===== src/rtl/sample_stream_tx_if.sv =====
// sample_stream_tx_if
//   Valid/ready beat stream from the frame transmitter to the receive-side
//   input FIFO.
//   out_valid  beat valid (master -> slave)
//   data_out   beat data  (master -> slave)
//   out_last   final beat of a frame (master -> slave)
//   ready_out  slave can accept a beat (slave -> master)
interface sample_stream_tx_if #(
  parameter int DATA_WIDTH = 16
);
  logic                  out_valid;
  logic [DATA_WIDTH-1:0] data_out;
  logic                  out_last;
  logic                  ready_out;

  modport master (
    output out_valid,
    output data_out,
    output out_last,
    input  ready_out
  );

  modport slave (
    input  out_valid,
    input  data_out,
    input  out_last,
    output ready_out
  );
endinterface


===== src/rtl/sample_stream_tx.sv =====
// sample_stream_tx
//   Captures free-running ADC samples into a small skid FIFO and emits exactly
//   FRAME_LEN beats per frame on a valid/ready stream, tagging the final beat.
//   The output register acts as the head stage in front of the skid FIFO, so a
//   sample arriving while the stream is idle is on data_out one cycle later.
//
// Ports
//   clk         single clock, all logic on posedge
//   reset       asynchronous, active-high
//   start       pulse: begin one frame (only honoured in IDLE)
//   abort       pulse: drop the current frame and return to IDLE
//   adc_valid   ADC sample strobe (cannot be stalled)
//   adc_data    ADC sample
//   bus         beat stream (out_valid/data_out/out_last, ready_out)
//   busy        state != IDLE
//   frame_done  1-cycle pulse after the last beat handshakes
//   sample_idx  beats handshaken in the current frame
//   drop_count  dropped ADC samples, saturating at 255
//   overflow    sticky: any drop since reset
//
// State table
//   S_IDLE   | waiting for start; ADC ignored, counters hold last frame values
//   S_STREAM | capturing ADC samples until FRAME_LEN have been accepted
//   S_FLUSH  | capture complete; draining FIFO until the last beat handshakes
module sample_stream_tx #(
  parameter int DATA_WIDTH = 16,
  parameter int FRAME_LEN  = 64,
  parameter int SKID_DEPTH = 4,
  parameter int CNT_WIDTH  = $clog2(FRAME_LEN + 1)
) (
  input  logic                  clk,
  input  logic                  reset,
  input  logic                  start,
  input  logic                  abort,
  input  logic                  adc_valid,
  input  logic [DATA_WIDTH-1:0] adc_data,
  sample_stream_tx_if.master    bus,
  output logic                  busy,
  output logic                  frame_done,
  output logic [CNT_WIDTH-1:0]  sample_idx,
  output logic [7:0]            drop_count,
  output logic                  overflow
);

  localparam int PTR_W = $clog2(SKID_DEPTH);
  localparam logic [PTR_W:0]       FULL_CNT = (PTR_W + 1)'(SKID_DEPTH);
  localparam logic [CNT_WIDTH-1:0] FRAME_V  = CNT_WIDTH'(FRAME_LEN);
  localparam logic [CNT_WIDTH-1:0] LAST_V   = CNT_WIDTH'(FRAME_LEN - 1);

  typedef enum logic [1:0] {
    S_IDLE,
    S_STREAM,
    S_FLUSH
  } state_t;

  state_t                state;
  logic                  out_valid_q;
  logic [DATA_WIDTH-1:0] data_out_q;
  logic                  out_last_q;

  logic [DATA_WIDTH-1:0] mem [SKID_DEPTH];
  logic [PTR_W-1:0]      wr_ptr;
  logic [PTR_W-1:0]      rd_ptr;
  logic [PTR_W:0]        fifo_cnt;

  // captured: samples accepted this frame; loaded: beats moved into the
  // output register this frame (drives out_last tagging).
  logic [CNT_WIDTH-1:0]  captured;
  logic [CNT_WIDTH-1:0]  loaded;

  logic                  push_req;
  logic                  fire;
  logic                  head_free;
  logic                  fifo_empty;
  logic                  fifo_full;
  logic                  pop;
  logic                  bypass;
  logic                  fifo_wr;
  logic                  drop;
  logic                  accept;
  logic                  load;
  logic [DATA_WIDTH-1:0] load_data;

  assign bus.out_valid = out_valid_q;
  assign bus.data_out  = data_out_q;
  assign bus.out_last  = out_last_q;
  assign busy          = (state != S_IDLE);

  always_comb begin
    push_req   = (state == S_STREAM) && adc_valid && !abort;
    fire       = out_valid_q && bus.ready_out;
    head_free  = !out_valid_q || fire;
    fifo_empty = (fifo_cnt == '0);
    fifo_full  = (fifo_cnt == FULL_CNT);
    pop        = head_free && !fifo_empty;
    // Empty FIFO and free head: the sample goes straight to the output
    // register so latency stays at one cycle.
    bypass     = head_free && fifo_empty && push_req;
    // A pop frees an entry in the same cycle, so push into a full FIFO is
    // legal whenever the head is also draining.
    fifo_wr    = push_req && !bypass && (!fifo_full || pop);
    drop       = push_req && !bypass && fifo_full && !pop;
    accept     = bypass || fifo_wr;
    load       = pop || bypass;
    load_data  = pop ? mem[rd_ptr] : adc_data;
  end

  always_ff @(posedge clk) begin
    if (fifo_wr) begin
      mem[wr_ptr] <= adc_data;
    end
  end

  always_ff @(posedge clk or posedge reset) begin
    if (reset) begin
      state       <= S_IDLE;
      out_valid_q <= 1'b0;
      data_out_q  <= '0;
      out_last_q  <= 1'b0;
      wr_ptr      <= '0;
      rd_ptr      <= '0;
      fifo_cnt    <= '0;
      captured    <= '0;
      loaded      <= '0;
      sample_idx  <= '0;
      frame_done  <= 1'b0;
      drop_count  <= '0;
      overflow    <= 1'b0;
    end else begin
      frame_done <= 1'b0;
      if (abort) begin
        state       <= S_IDLE;
        out_valid_q <= 1'b0;
        out_last_q  <= 1'b0;
        wr_ptr      <= '0;
        rd_ptr      <= '0;
        fifo_cnt    <= '0;
      end else begin
        case (state)
          S_IDLE: begin
            if (start) begin
              state      <= S_STREAM;
              captured   <= '0;
              loaded     <= '0;
              sample_idx <= '0;
            end
          end
          default: begin
            if (load) begin
              out_valid_q <= 1'b1;
              data_out_q  <= load_data;
              out_last_q  <= (loaded == LAST_V);
              loaded      <= loaded + 1'b1;
            end else if (fire) begin
              out_valid_q <= 1'b0;
              out_last_q  <= 1'b0;
            end

            if (pop) begin
              rd_ptr <= rd_ptr + 1'b1;
            end
            if (fifo_wr) begin
              wr_ptr <= wr_ptr + 1'b1;
            end
            case ({fifo_wr, pop})
              2'b10:   fifo_cnt <= fifo_cnt + 1'b1;
              2'b01:   fifo_cnt <= fifo_cnt - 1'b1;
              default: fifo_cnt <= fifo_cnt;
            endcase

            if (accept) begin
              captured <= captured + 1'b1;
              if (captured + 1'b1 == FRAME_V) begin
                state <= S_FLUSH;
              end
            end

            if (drop) begin
              overflow <= 1'b1;
              if (drop_count != 8'hFF) begin
                drop_count <= drop_count + 8'd1;
              end
            end

            if (fire) begin
              sample_idx <= sample_idx + 1'b1;
              if (out_last_q) begin
                state      <= S_IDLE;
                frame_done <= 1'b1;
              end
            end
          end
        endcase
      end
    end
  end

endmodule


===== src/flat_wrapper.sv =====
// flat-port wrapper written by rule: the top's interface ports become plain ports
module sample_stream_tx_flat 
#(
  parameter int DATA_WIDTH = 16,
  parameter int FRAME_LEN  = 64,
  parameter int SKID_DEPTH = 4,
  parameter int CNT_WIDTH  = $clog2(FRAME_LEN + 1)
)
  (clk, reset, start, abort, adc_valid, adc_data, busy, frame_done, sample_idx, drop_count, overflow, bus_out_valid, bus_data_out, bus_out_last, bus_ready_out);
  sample_stream_tx_if #(.DATA_WIDTH(DATA_WIDTH)) bus_i ();
  input  logic clk;
  input  logic reset;
  input  logic start;
  input  logic abort;
  input  logic adc_valid;
  input  logic [DATA_WIDTH-1:0] adc_data;
  output logic busy;
  output logic frame_done;
  output logic [CNT_WIDTH-1:0] sample_idx;
  output logic [7:0] drop_count;
  output logic overflow;
  output wire logic [$bits(bus_i.out_valid)-1:0] bus_out_valid;
  output wire logic [$bits(bus_i.data_out)-1:0] bus_data_out;
  output wire logic [$bits(bus_i.out_last)-1:0] bus_out_last;
  input wire logic [$bits(bus_i.ready_out)-1:0] bus_ready_out;
  assign bus_out_valid = bus_i.out_valid;
  assign bus_data_out = bus_i.data_out;
  assign bus_out_last = bus_i.out_last;
  assign bus_i.ready_out = bus_ready_out;
  sample_stream_tx #(.DATA_WIDTH(DATA_WIDTH), .FRAME_LEN(FRAME_LEN), .SKID_DEPTH(SKID_DEPTH), .CNT_WIDTH(CNT_WIDTH)) u_core (.clk(clk), .reset(reset), .start(start), .abort(abort), .adc_valid(adc_valid), .adc_data(adc_data), .bus(bus_i), .busy(busy), .frame_done(frame_done), .sample_idx(sample_idx), .drop_count(drop_count), .overflow(overflow));
endmodule

===== config.mk =====
export PLATFORM = ihp-sg13g2
export DESIGN_NAME = sample_stream_tx_flat
export DESIGN_NICKNAME = d
export VERILOG_FILES = /design/src/rtl/sample_stream_tx_if.sv /design/src/rtl/sample_stream_tx.sv /design/src/flat_wrapper.sv
export SDC_FILE = /design/constraint.sdc
export NUM_CORES = 1
export LEC_CHECK = 0
export BUFFER_PORTS_ARGS = -buffer_cell sg13g2_buf_2
export CAP_MARGIN = 20
export CORE_ASPECT_RATIO = 1.1
export CORE_MARGIN = 35
export CORE_UTILIZATION = 45
export CTS_CLUSTER_DIAMETER = 60
export DETAILED_ROUTE_END_ITERATION = 10
export PLACE_DENSITY_LB_ADDON = 0.15
export SLEW_MARGIN = 10
export SYNTH_ARGS = -nofsm -noshare
export SYNTH_HDL_FRONTEND = slang
export SYNTH_SLANG_ARGS = --single-unit

===== constraint.sdc =====
create_clock -name clk -period 2.1 [get_ports clk]
set_clock_uncertainty 0.2 [all_clocks]
set_input_delay 0.21 -clock clk [delete_from_list [all_inputs] [get_ports clk]]
set_output_delay 0.21 -clock clk [all_outputs]
set_load 0.005 [all_outputs]

Word level (Yosys, flattened, before mapping)
Memory sizes are Yosys's and may differ from the RTL's. Index checks and enable logic that the tools add are counted. Widths: inputs -> output; s select.

Flip-flop bits (word level): 58. Latch bits: 0. Memory bits (writable): 64. Memory bits (read-only): 0. Input bits: 22. Logic and storage cells: 111. Memories kept: 1.

Add/subtract/negate cells: 8. Multipliers: 0. Div/mod/pow operators: 0. $lt $le $gt $ge: 0. Equal/unequal tests: 10. Shift operators: 0. Muxes and demuxes: 37. Bitwise gates (word level): 2. Reduce and logical (&&, ||, !) cells: 40.

Memory list: u_core.mem (words 4, bits a word 16, rd ports 1, clocked after memory_dff 0, wr ports 1, line sample_stream_tx.sv:61) `logic [DATA_WIDTH-1:0] mem [SKID_DEPTH];`.

Operators by type and width (count): $mux 7 (7); $mux 2 (13); $add 7x1->7 const B (3); $mux 16 (1); $reduce_and 3->1 (5); $mux 1 (13); $reduce_bool 2->1 (6); $logic_and 1x1->1 (10); $add 8x1->8 const B (1); $ne 8x8->1 const B (1); $reduce_and 2->1 (4); $eq 7x6->1 const B (1); $eq 7x7->1 const B (1); $logic_not 1->1 (6); $mux 3 (2); $pmux 3 s2 (1); $reduce_bool 3->1 (2); $add 2x1->2 const B (2); $eq 2x1->1 const B (2); $logic_or 1x1->1 (4); $ne 2x2->1 const B (2); $reduce_and 4->1 (1); $add 3x1->3 const B (1); $eq 3x3->1 const B (1); other kinds (6) (7).

Depth between registers and ports, before layout
Gate-level depths: netlist of run 1.

Depth after elaboration: 13. Mapped depth: 8. Depth with buffers taken out: 6.

Least setup slack after synthesis of run 1
No wires, ideal clock.

Path kind: reg-to-reg. Start: reg u_core.out_valid_q, in the netlist u_core.bus.out_valid. End: mem u_core.mem[0][10]. Arrival: 1.098 ns. Setup slack: 0.680 ns. Stages on the path, launching flop included: 9. Buffers on the path: 3. Period minus slack after synthesis: 1.420 ns. Cells stage by stage: dfrbpq_1 buf_8 nor2b_2 nand3_1 nand3_1 or3_1 buf_8 buf_16 mux2_1.

Word-level cells in the longest chain between the ends: 9.

RTL lines: from (decl) (line sample_stream_tx.sv:57) `logic out_valid_q;`; from (signal assigned) (line sample_stream_tx.sv:117) `out_valid_q <= 1'b0;`; from (signal assigned) (line sample_stream_tx.sv:133) `out_valid_q <= 1'b0;`; from (signal assigned) (line sample_stream_tx.sv:150) `out_valid_q <= 1'b1;`; $logic_not 1->1 / $logic_and 1x1->1 (equally long branches) (line sample_stream_tx.sv:92, sample_stream_tx.sv:91); $logic_or 1x1->1 * (line sample_stream_tx.sv:92) `head_free = !out_valid_q || fire;`; $logic_and 1x1->1 (2 in a row) (line sample_stream_tx.sv:98) `bypass = head_free && fifo_empty && push_req;`; $logic_not 1->1 (line sample_stream_tx.sv:101) `fifo_wr = push_req && !bypass && (!fifo_full || pop);`; $logic_and 1x1->1 (line sample_stream_tx.sv:101); $logic_and 1x1->1 * (line sample_stream_tx.sv:101); $mux 1 * (line sample_stream_tx.sv:109) `if (fifo_wr) begin`; $mux 1 (implied by the code) * (line sample_stream_tx.sv:110) `mem[wr_ptr] <= adc_data;`; to (decl) (line sample_stream_tx.sv:61).

Mark *: on every way between the ends. The rest lies on a longest branch, timed or not.

Final worst setup path of run 1
Start: in abort. End: reg u_core.sample_idx[0].

Word-level cells in the longest chain between the ends: 2.

RTL lines: from (decl) (line flat_wrapper.sv:14) `input logic abort;`; $not 1->1 (no source line); $reduce_and 3->1 (no source line); to (signal assigned) (line sample_stream_tx.sv:186) `sample_idx <= sample_idx + 1'b1;`; to (decl) (line sample_stream_tx.sv:40) `output logic [CNT_WIDTH-1:0] sample_idx,`.

No other way between the ends. A chain may end at the register's enable or synchronous reset.

==> flow_summary.toml, run 1 <==
[critical_path]
start_kind = "primary input"
required_ns = 2.15
worstPathArrival_ns = 1.91
worstSetupPathType = "in2reg"
crit_fanout = 8
critical_path.endpoint_type = "flip-flop"

[synthesis]
yosysWarnings = 1
yosysUniqueCellTypes = 38
ys.flop_type = "dfrbpq_1"
ys_seq_area_share_pct = 55.9
synth_seq_cells = 122
synth.area.top_cells = "dfrbpq_1 (56%), mux2_1 (12%), mux4_1 (5.7%)"
synth_top_area_cell = "dfrbpq_1"
synthCells = 496
syn_avg_cell_area_um2 = 21.6
yosys.area.top_type_share_pct = 55.9
synthesis.area_um2 = 10700

[detailed_routing]
ant_nets = 0
route.metal4.wl_um = 261
highest_layer = "Metal4"
drt_first_pass_iters = 4
avgRoutedWirePerCell_um = 27.9
vias_per_cell = 6.07
num_vias = 4240
drt-total-wl_um = 19500
metal3_length_um = 8660
drt-metal2-wl_um = 10600
drc = 0
drt_iter0_drc = 155

[sta]
hold-worst-slack_ns = 0.0178
hold_viol_final = 0
worstMarginPinSlew_ns = 0.412
maxSlewViolCount = 0
setup_viol = 0
drv_fanout = 1
tns_ns = 0
slew_headroom_pct = 83.6
timing.fmax_ghz = 0.538
rsz0062_at_grt = "false"
fin_crit_ns = 1.86
post-route-period-util_pct = 88.5

[pwr]
p_leak_nw = 720
pwr_density_cell_nw_per_um2 = 515
ir_worst_vdd_mv = 7.26

[flow_run]
cap_violations = 0

[status]
violations = "max-fanout violations"
status = "finished, violations left"

[clock_network]
numCtsBuffers = 49
cts-root-buf = "buf_8"
h-tree-depth = 5
cts_max_path_buffers = 3
clock_latency_ns = 0.37
cts_tree = "built"
clk_pin_slew_ns = 0.02
cts_setup_buffers = 0
clock-sinks = 122

[die]
fp.dieArea_um2 = 50300
dieHeight_um = 232
rows = 42
die_w_um = 217
taps = 0
io_pins = 58
design.core.area_um2 = 23300
start_util_pct = 45.9

[final_layout]
fin_nets = 717
layout-drive-gt1-share_pct = 17.5
postLayoutCoreUtil_pct = 57.4
antenna_cells = 0
area_growth_pct = 25.2

[placement]
globalplace.congestion = 0.513
numPortBuffers = 57
hpwl_um = 14400

[global_route]
track_usage_pct = 5.21
gr-total-overflow = 0
antenna_found_initial = 0
grt_max_degree = 17
grt_pass1_vias = 4472
grt_pass1_wl_um = 30700

[min_path]
min_path_type = "in2reg"
[area by class of cell]
class                           instances  area, µm²
Fill cell                            1192       9930
Clock buffer                           49       1500
Clock inverter                          6       32.7
Sequential cell                       122       5980
Timing Repair Buffer                  119       1170
Tie cell                               64        464
Multi-Input combinational cell        330       4200
Inverter                                9       49.0
[sequential cells by signal, summed over array words and instances (netlist names)]
signal,cells
u_core.bus.data_out,16
u_core.bus.out_last,1
u_core.bus.out_valid,1
u_core.captured,7
u_core.drop_count,8
u_core.fifo_cnt,3
u_core.frame_done,1
u_core.loaded,7
u_core.mem,64
u_core.overflow,1
u_core.rd_ptr,2
u_core.sample_idx,7
u_core.state,2
u_core.wr_ptr,2
[cell usage after synthesis (all sizes together) (5+ instances only)]
| library cell | count |
|---|---|
| dfrbpq | 122 |
| mux2 | 71 |
| a21oi | 56 |
| nor2 | 44 |
| buf | 34 |
| o21ai | 30 |
| and2 | 26 |
| nand3 | 22 |
| mux4 | 16 |
| nand2 | 14 |
| inv | 9 |
| nand2b | 6 |
| xor2 | 6 |
| a21o | 5 |
| and3 | 5 |
[logic make-up (layout without fill, tap and decap cells)]
family                 count (synthesis)  after routing  synth area share (%)
AND/OR/NAND/NOR                      140            140                  12.0
flip-flops                           122            122                  55.9
AO/OA/AOI/OAI                         94             94                  8.28
multiplexers                          87             87                  17.7
buffers and inverters                 43            183                  4.82
XOR/XNOR                               9              9                  1.22
other                                  1             64                0.0679
[through the flow]
step	worst slack [ns]	area [µm²]	total power, W	std cells
after floorplan	0.465	11200	0.00359	559
after global placement	0.305	11500	0.00375	623
after detailed placement	0.261	11500	0.00377	623
after CTS	0.265	13400	0.00695	699
after global routing	0.132	13400	0.00711	699
final	0.241	13400	0.00690	699
[layer usage]
layer	global-route usage, %	up-vias
Metal2	12.9	1961
Metal5	0	-
Metal3	8.42	60
Metal4	0	0
Metal1	-	2219
[worst paths after layout]
path | depth (start not counted) | endpoint | slack (ns) | startpoint
min in group asynchronous | 3 | u_core.bus.data_out[13] | 0.29 | reset
max reg2reg | 6 | u_core.mem[0][6] | 0.29 | u_core.bus.out_valid
min reg2reg | 1 | u_core.captured[4] | 0.10 | u_core.captured[4]
max | 10 | u_core.sample_idx[0] | 0.24 | abort
min | 5 | u_core.wr_ptr[0] | 0.02 | adc_valid
max in group asynchronous | 6 | u_core.captured[1] | 0.83 | reset
[placed cells by master (no fill, tap or decap), types with 14 or more instances in the layout]
cell type and n:
dfrbpq_1 122, mux2_1 71, tiehi 64, buf_2 63
a21oi_1 55, nor2_1 41, buf_1 35, buf_8 33
o21ai_1 30, and2_1 26, nand3_1 22, dlygate4sd3_1 21
mux4_1 16, buf_16 16, inv_1 15, nand2_1 14
[what timing repair did]
| action | CTS | global route |
|---|---|---|
| gates resized for setup | 0 | 0 |
| hold buffers | 21 | 0 |
| hold endpoints to repair | 92 | 0 |
[power breakdown]
part / internal [W] / total, W / switching (W)
sequential: 0.00335 / 0.00340 / 0.0000565
combinational: 0.000181 / 0.000356 / 0.000176
clock: 0.00226 / 0.00314 / 0.000876
[worst max-delay path, cell delays in order]
cell and delay (ns):
dlygate4sd3_1 0.35, buf_2 0.08, buf_1 0.17, buf_1 0.22, inv_1 0.08, buf_1 0.15, o21ai_1 0.14, nand2_1 0.11
o21ai_1 0.05, dlygate4sd3_1 0.37
Note: power is estimated with default switching activity, not from simulation.
==> inputs of run 2 (changes only) <==
--- a/config.mk
+++ b/config.mk
@@ -5,13 +5,16 @@
 export SDC_FILE = /design/constraint.sdc
 export NUM_CORES = 1
 export LEC_CHECK = 0
+export ABC_AREA = 1
 export BUFFER_PORTS_ARGS = -buffer_cell sg13g2_buf_2
 export CAP_MARGIN = 20
 export CORE_ASPECT_RATIO = 1.1
 export CORE_MARGIN = 35
 export CORE_UTILIZATION = 45
+export CTS_BUF_LIST = sg13g2_buf_16
 export CTS_CLUSTER_DIAMETER = 60
 export DETAILED_ROUTE_END_ITERATION = 10
+export MAX_ROUTING_LAYER = Metal4
 export PLACE_DENSITY_LB_ADDON = 0.15
 export SLEW_MARGIN = 10
 export SYNTH_ARGS = -nofsm -noshare
==> run 2 against run 1 <==
Net effect: the flow still finishes with violations (max-fanout violations); combinational power grew to 3.9 times the previous value; critical path depth is 1 lower; flip-flop and latch count stayed put; die area is 0.44% lower; non-clock buffer count is 15 higher; via count is 16% higher; count of clock-buffer cells in the layout stayed put; global-route usage is 2.3 points higher; total power is 42% higher; fmax is 2.0% higher.
==> flow_summary.toml, run 2 <==
[clock_network]
clk_pin_slew_ns = 0.02
ctsResizeCount = 0
cts_tree = "built"
clock_latency_ns = 0.29
cts-root-buf = "buf_16"
clock-sinks = 122
numCtsBuffers = 49
h-tree-depth = 5
cts_max_path_buffers = 3

[critical_path]
r2r_start = "u_core.bus.out_valid"
path_depth = 9
worstPathArrival_ns = 1.78
slowest_stage = "dlygate4sd3_1"
required_ns = 2.05
worstSetupPathType = "in2reg"
start_kind = "primary input"
crit_fanout = 8
cpMostUsedCell = "buf_1"
crit_path_end = "u_core.drop_count[4]"
path_delay_family = "buffers and inverters"
r2r_end = "u_core.mem[0][2]"
max_stage_delay_ns = 0.37
ff2ff_setup_slack_ns = 0.42
reg2regPathDepth = 12
startpoint = "abort"
critical_path.endpoint_type = "flip-flop"
worst-path-buf-inv = 5
worstPathCellList = "dlygate4sd3_1, buf_2, inv_8, buf_1, nand4_1, nor2_1, nand2_1, buf_1, o21ai_1"

[sta]
fin_crit_ns = 1.82
post-route-period-util_pct = 86.8
tns_ns = 0
hold_viol_final = 0
maxSlewViolCount = 0
drv_fanout = 1
setup_viol = 0
timing.fmax_ghz = 0.548
worstMarginPinSlew_ns = 0.286
slew_headroom_pct = 88.6
rsz0062_at_grt = "false"

[final_layout]
largest_reg_flops = 64
final_cell_mix = "o21ai_1 (129), dfrbpq_1 (122), nand2_1 (108), inv_1 (83), tiehi (64)"
regMostFlops = "u_core.mem"
area_growth_pct = 33.5
fin_nets = 892
antenna_cells = 0
postLayoutCoreUtil_pct = 62.5
layout-drive-gt1-share_pct = 14.9
final_common_cell = "o21ai_1"
instances_no_fill = 874

[pwr]
p_leak_nw = 641
ir_worst_vdd_mv = 26.4
pwr_density_cell_nw_per_um2 = 692
p_total_w = 0.00982

[global_route]
grt_pass1_vias = 5063
antenna_found_initial = 0
gr-total-overflow = 0
grt_pass1_wl_um = 32400
track_usage_pct = 7.51
grt_max_degree = 17

[detailed_routing]
avgRoutedWirePerCell_um = 23.4
num_vias = 4906
drc = 0
drt-total-wl_um = 20400
drt_iter0_drc = 244
metal3_length_um = 9460
route.metal4.wl_um = 300
drt_first_pass_iters = 4
vias_per_cell = 5.61
highest_layer = "Metal4"
ant_nets = 0
drt-metal2-wl_um = 10700

[status]
status = "finished, violations left"
violations = "max-fanout violations"

[placement]
globalplace.congestion = 0.638
numPortBuffers = 57
dpl.cell_count = 800
hpwl_um = 14900

[die]
taps = 0
rows = 41
fp.dieArea_um2 = 50100
design.core.area_um2 = 22700
die_w_um = 217
dieHeight_um = 231
io_pins = 58
start_util_pct = 46.8

[synthesis]
synthXorXnorAreaFrac_pct = 0.683
synth_most_common_cell = "o21ai_1"
yosysWarnings = 1
synth_seq_cells = 122
yosysUniqueCellTypes = 29
ys_seq_area_share_pct = 56.2
yosys.area_share.simple_pct = 15.8
synth_commonest_cells = "o21ai_1 (129), dfrbpq_1 (122), nand2_1 (108)"
ys.flop_type = "dfrbpq_1"
synth_comb_area_leader = "compound AO/OA/AOI/OAI gates"
synthMuxAreaShare_pct = 2.90
synth_top_area_cell = "dfrbpq_1"
synthCells = 654
synth_compound_area_share_pct = 16.1
syn_avg_cell_area_um2 = 16.2
yosys.area.top_type_share_pct = 56.2
synthesis.area_um2 = 10600
synth.area.top_cells = "dfrbpq_1 (56%), o21ai_1 (11%), nand2_1 (7.4%)"

[min_path]
min_path_type = "in2reg"

[flow_run]
cap_violations = 0
run 2: cell types whose count changed after synthesis, sizes merged, moves of 12 or more:
cell   previous run  this run
o21ai            30       129
and2             26         0
nor2             44        32
nand2            14       115
mux4             16         0
inv               9        82
mux2             71        17
run 2: metrics by stage:
step / worst slack [ns] / cell area, µm² / hold WS, ns
global placement: 0.260 / 11600 / 0.0723
finish: 0.277 / 14200 / 0.0332
CTS: 0.0816 / 14100 / 0.000476
global route: 0.132 / 14200 / 0.0260
floorplan: 0.465 / 11100 / 0.0617
detailed placement: 0.218 / 11600 / 0.0744
run 2: cell type report:
| class | count | area (µm²) |
|---|---|---|
| Fill cell | 1157 | 8500 |
| Sequential cell | 122 | 5980 |
| Multi-Input combinational cell | 417 | 3770 |
| Clock buffer | 49 | 2220 |
| Timing Repair Buffer | 134 | 1250 |
| Inverter | 82 | 474 |
| Tie cell | 64 | 464 |
| Clock inverter | 6 | 32.7 |
run 2: kinds of logic after synthesis:
family	Yosys count
DFF	122
AOI/OAI and AO/OA	188
and+or+nand+nor	207
buffers and inverters	114
xor gates and xnor gates	5
muxes	17
other	1
run 2: worst min-delay path: cells and delay by family:
family,cells,cell delay [ns]
AO/OA/AOI/OAI,1,0.09
buffers and inverters,2,0.18
run 2: per-layer routing:
layer	global-route usage, %	up-vias
Metal1	-	2620
Metal3	9.24	66
Metal2	12.8	2220
Metal4	0.0170	0
Metal5	-	-
run 2: how the worst min path moves through the flow:
stage | from | endpoint | slack, ns | cells past startpoint
CTS | adc_data[9] | u_core.mem[0][9] | 0.0005 | 3
global route | adc_data[1] | u_core.mem[0][1] | 0.03 | 3
global placement | u_core.loaded[5] | u_core.loaded[5] | 0.07 | 2
finish | adc_data[1] | u_core.mem[0][1] | 0.03 | 3
detailed placement | u_core.loaded[1] | u_core.loaded[1] | 0.07 | 2
floorplan | u_core.captured[5] | u_core.captured[5] | 0.06 | 2
run 2: timing repair:
action / CTS / global route
hold endpoints to repair: 40 / 2
endpoints found under the setup margin: 0 / 3
hold buffers: 15 / 2
setup buffers: 0 / 2
run 2: power by group:
part           internal (W)  switching [W]  total (W)
clock network       0.00338        0.00109    0.00447
logic              0.000546       0.000847    0.00139
registers           0.00377       0.000189    0.00396
==> inputs of run 3 (changes only) <==
--- a/config.mk
+++ b/config.mk
@@ -5,7 +5,6 @@
 export SDC_FILE = /design/constraint.sdc
 export NUM_CORES = 1
 export LEC_CHECK = 0
-export ABC_AREA = 1
 export BUFFER_PORTS_ARGS = -buffer_cell sg13g2_buf_2
 export CAP_MARGIN = 20
 export CORE_ASPECT_RATIO = 1.1
@@ -13,6 +12,7 @@
 export CORE_UTILIZATION = 45
 export CTS_BUF_LIST = sg13g2_buf_16
 export CTS_CLUSTER_DIAMETER = 60
+export CTS_CLUSTER_SIZE = 5
 export DETAILED_ROUTE_END_ITERATION = 10
 export MAX_ROUTING_LAYER = Metal4
 export PLACE_DENSITY_LB_ADDON = 0.15
==> run 3 against run 2 <==
Net effect: the flow still finishes with violations (max-fanout violations); final cell count decreased by 20%; non-clock buffer count is 18 lower; critical path depth shrank 1; utilization is 2.2 points lower; register-to-register slack worse by 0.12 ns; clock power barely moved; die area increased by 0.44%; global-route usage down 0.28 points; worst setup slack got worse by 0.094 ns; first-iteration DRC count is 44% lower; critical endpoint is now u_core.mem[2][7]; largest cell class unchanged; largest power group unchanged.
==> flow_summary.toml, run 3 (synthesis results as in run 1) <==
[die]
rows = 42
io_pins = 58
die_w_um = 217
taps = 0
dieHeight_um = 232
design.core.area_um2 = 23300
start_util_pct = 45.9
fp.dieArea_um2 = 50300

[sta]
setup_viol = 0
hold_viol_final = 0
worst_slack_ns = 0.182
post-route-period-util_pct = 91.3
rsz0062_at_grt = "false"
hold-worst-slack_ns = 0.0721
tns_ns = 0
maxSlewViolCount = 0
timing.fmax_ghz = 0.521
fin_crit_ns = 1.92
slew_headroom_pct = 84.4
worstMarginPinSlew_ns = 0.392
drv_fanout = 1

[critical_path]
start_kind = "primary input"
worstSetupPathType = "in2reg"
crit_fanout = 6
critical_path.endpoint_type = "flip-flop"
worstPathCellList = "dlygate4sd3_1, buf_2, nand2b_1, nand2_1, and3_2, nand3_1, buf_1, mux2_1"
required_ns = 2.06
startpoint = "bus_ready_out"
worst-path-buf-inv = 3
r2r_start = "u_core.bus.out_valid"
path_delay_family = "simple AND/OR/NAND/NOR gates"
slowest_stage = "dlygate4sd3_1"
worstPathArrival_ns = 1.88
max_stage_delay_ns = 0.36

[final_layout]
instances_no_fill = 696
final.fill_count = 1122
final_common_cell = "dfrbpq_1"
fin_nets = 714
multi_input_area_um2 = 4200
largest_reg_flops = 64
fin_area_um2 = 14100
regMostFlops = "u_core.mem"
seq_area_um2 = 5980
layout-drive-gt1-share_pct = 17.5
antenna_cells = 0
final_cell_mix = "dfrbpq_1 (122), mux2_1 (71), tiehi (64), buf_2 (63), a21oi_1 (55)"
area_growth_pct = 31.5

[pwr]
ir_worst_vdd_mv = 6.20
pwr_density_cell_nw_per_um2 = 584
power_frac_comb_pct = 4.3
netSwitchingFraction_pct = 15.9
p_int_w = 0.00691
p_switching_w = 0.00130
p_leak_nw = 704
clkPwrFrac_pct = 54.2
seq_power_share_pct = 41.5

[placement]
globalplace.congestion = 0.638
place_area_um2 = 11500
hpwl_um = 14400
dpl.cell_count = 623
numPortBuffers = 57
place_ws_ns = 0.261

[status]
violations = "max-fanout violations"
status = "finished, violations left"

[detailed_routing]
vias_per_cell = 6.00
drt_iter0_drc = 136
drt_first_pass_iters = 6
num_vias = 4173
drc = 0
avgRoutedWirePerCell_um = 28.3
drt-total-wl_um = 19700
ant_nets = 0

[clock_network]
h-tree-depth = 5
cts_max_path_buffers = 3
cts_setup_buffers = 0
numCtsBuffers = 49
clock-sinks = 122
cts_tree = "built"
clock_latency_ns = 0.29
clk_pin_slew_ns = 0.02
ctsResizeCount = 0
cts-root-buf = "buf_16"

[global_route]
track_usage_pct = 7.23
antenna_found_initial = 0
grt_max_degree = 17
grt_pass1_wl_um = 30800
gr-total-overflow = 0
grt_pass1_vias = 4510

[flow_run]
cap_violations = 0

[min_path]
min_path_type = "in2reg"
hp-start = "abort"
## run 3: cell types whose count changed in the layout (fill, tap and decap cells not counted), sizes merged, moves of 16 or more
cell,before,now
and2,0,26
nand2,115,14
mux2,17,71
mux4,0,16
o21ai,129,30
inv,88,15
buf,166,147
## run 3: per-layer routing
metal,vias to the layer above,wire (µm),track usage [%]
Metal5,-,0,-
Metal4,0,208,0
Metal3,46,8620,8.44
Metal2,1919,10800,12.9
Metal1,2208,-,-
## run 3: metrics by stage
step,power (W),util [%]
finish,0.00821,60.3
global placement,0.00375,49.4
detailed placement,0.00377,49.4
floorplan,0.00359,-
CTS,0.00826,60.3
global route,0.00842,60.3
## run 3: area by class of cell
cell class                 count  share of cell area, %
multi-input combinational    330                   29.8
clock inverter                 6                  0.232
clock buffer                  49                   15.8
timing repair buffer         116                   7.96
tie                           64                   3.30
inverter                       9                  0.348
sequential                   122                   42.5
## run 3: power groups by stage
stage,registers [W],logic [W],clock network (W)
after floorplan,0.00342,0.000169,0
after global placement,0.00342,0.000330,0
after detailed placement,0.00343,0.000337,0
after CTS,0.00341,0.000361,0.00449
after global routing,0.00342,0.000395,0.00461
final,0.00341,0.000350,0.00445
## run 3: final timing paths
path / end / slack, ns / cells past startpoint
max in group asynchronous: u_core.captured[1] / 0.73 / 6
setup reg to reg: u_core.mem[2][7] / 0.30 / 6
hold reg to reg: u_core.captured[6] / 0.09 / 2
hold / removal: u_core.state[1] / 0.07 / 3
min in group asynchronous: u_core.bus.data_out[13] / 0.37 / 3
setup / recovery: u_core.mem[2][7] / 0.18 / 8
## run 3: worst register-to-register path, delay by kind of cell, from the launching register on
kind	cells	stage delay [ns]
flip-flops	1	0.24
buffers and inverters	1	0.26
AND/OR/NAND/NOR	4	0.79
multiplexers	1	0.17
## run 3: repair_timing
action / CTS / global route
endpoints found under the hold margin: 82 / 0
endpoints found under the setup margin: 0 / 0
hold buffers: 18 / 0
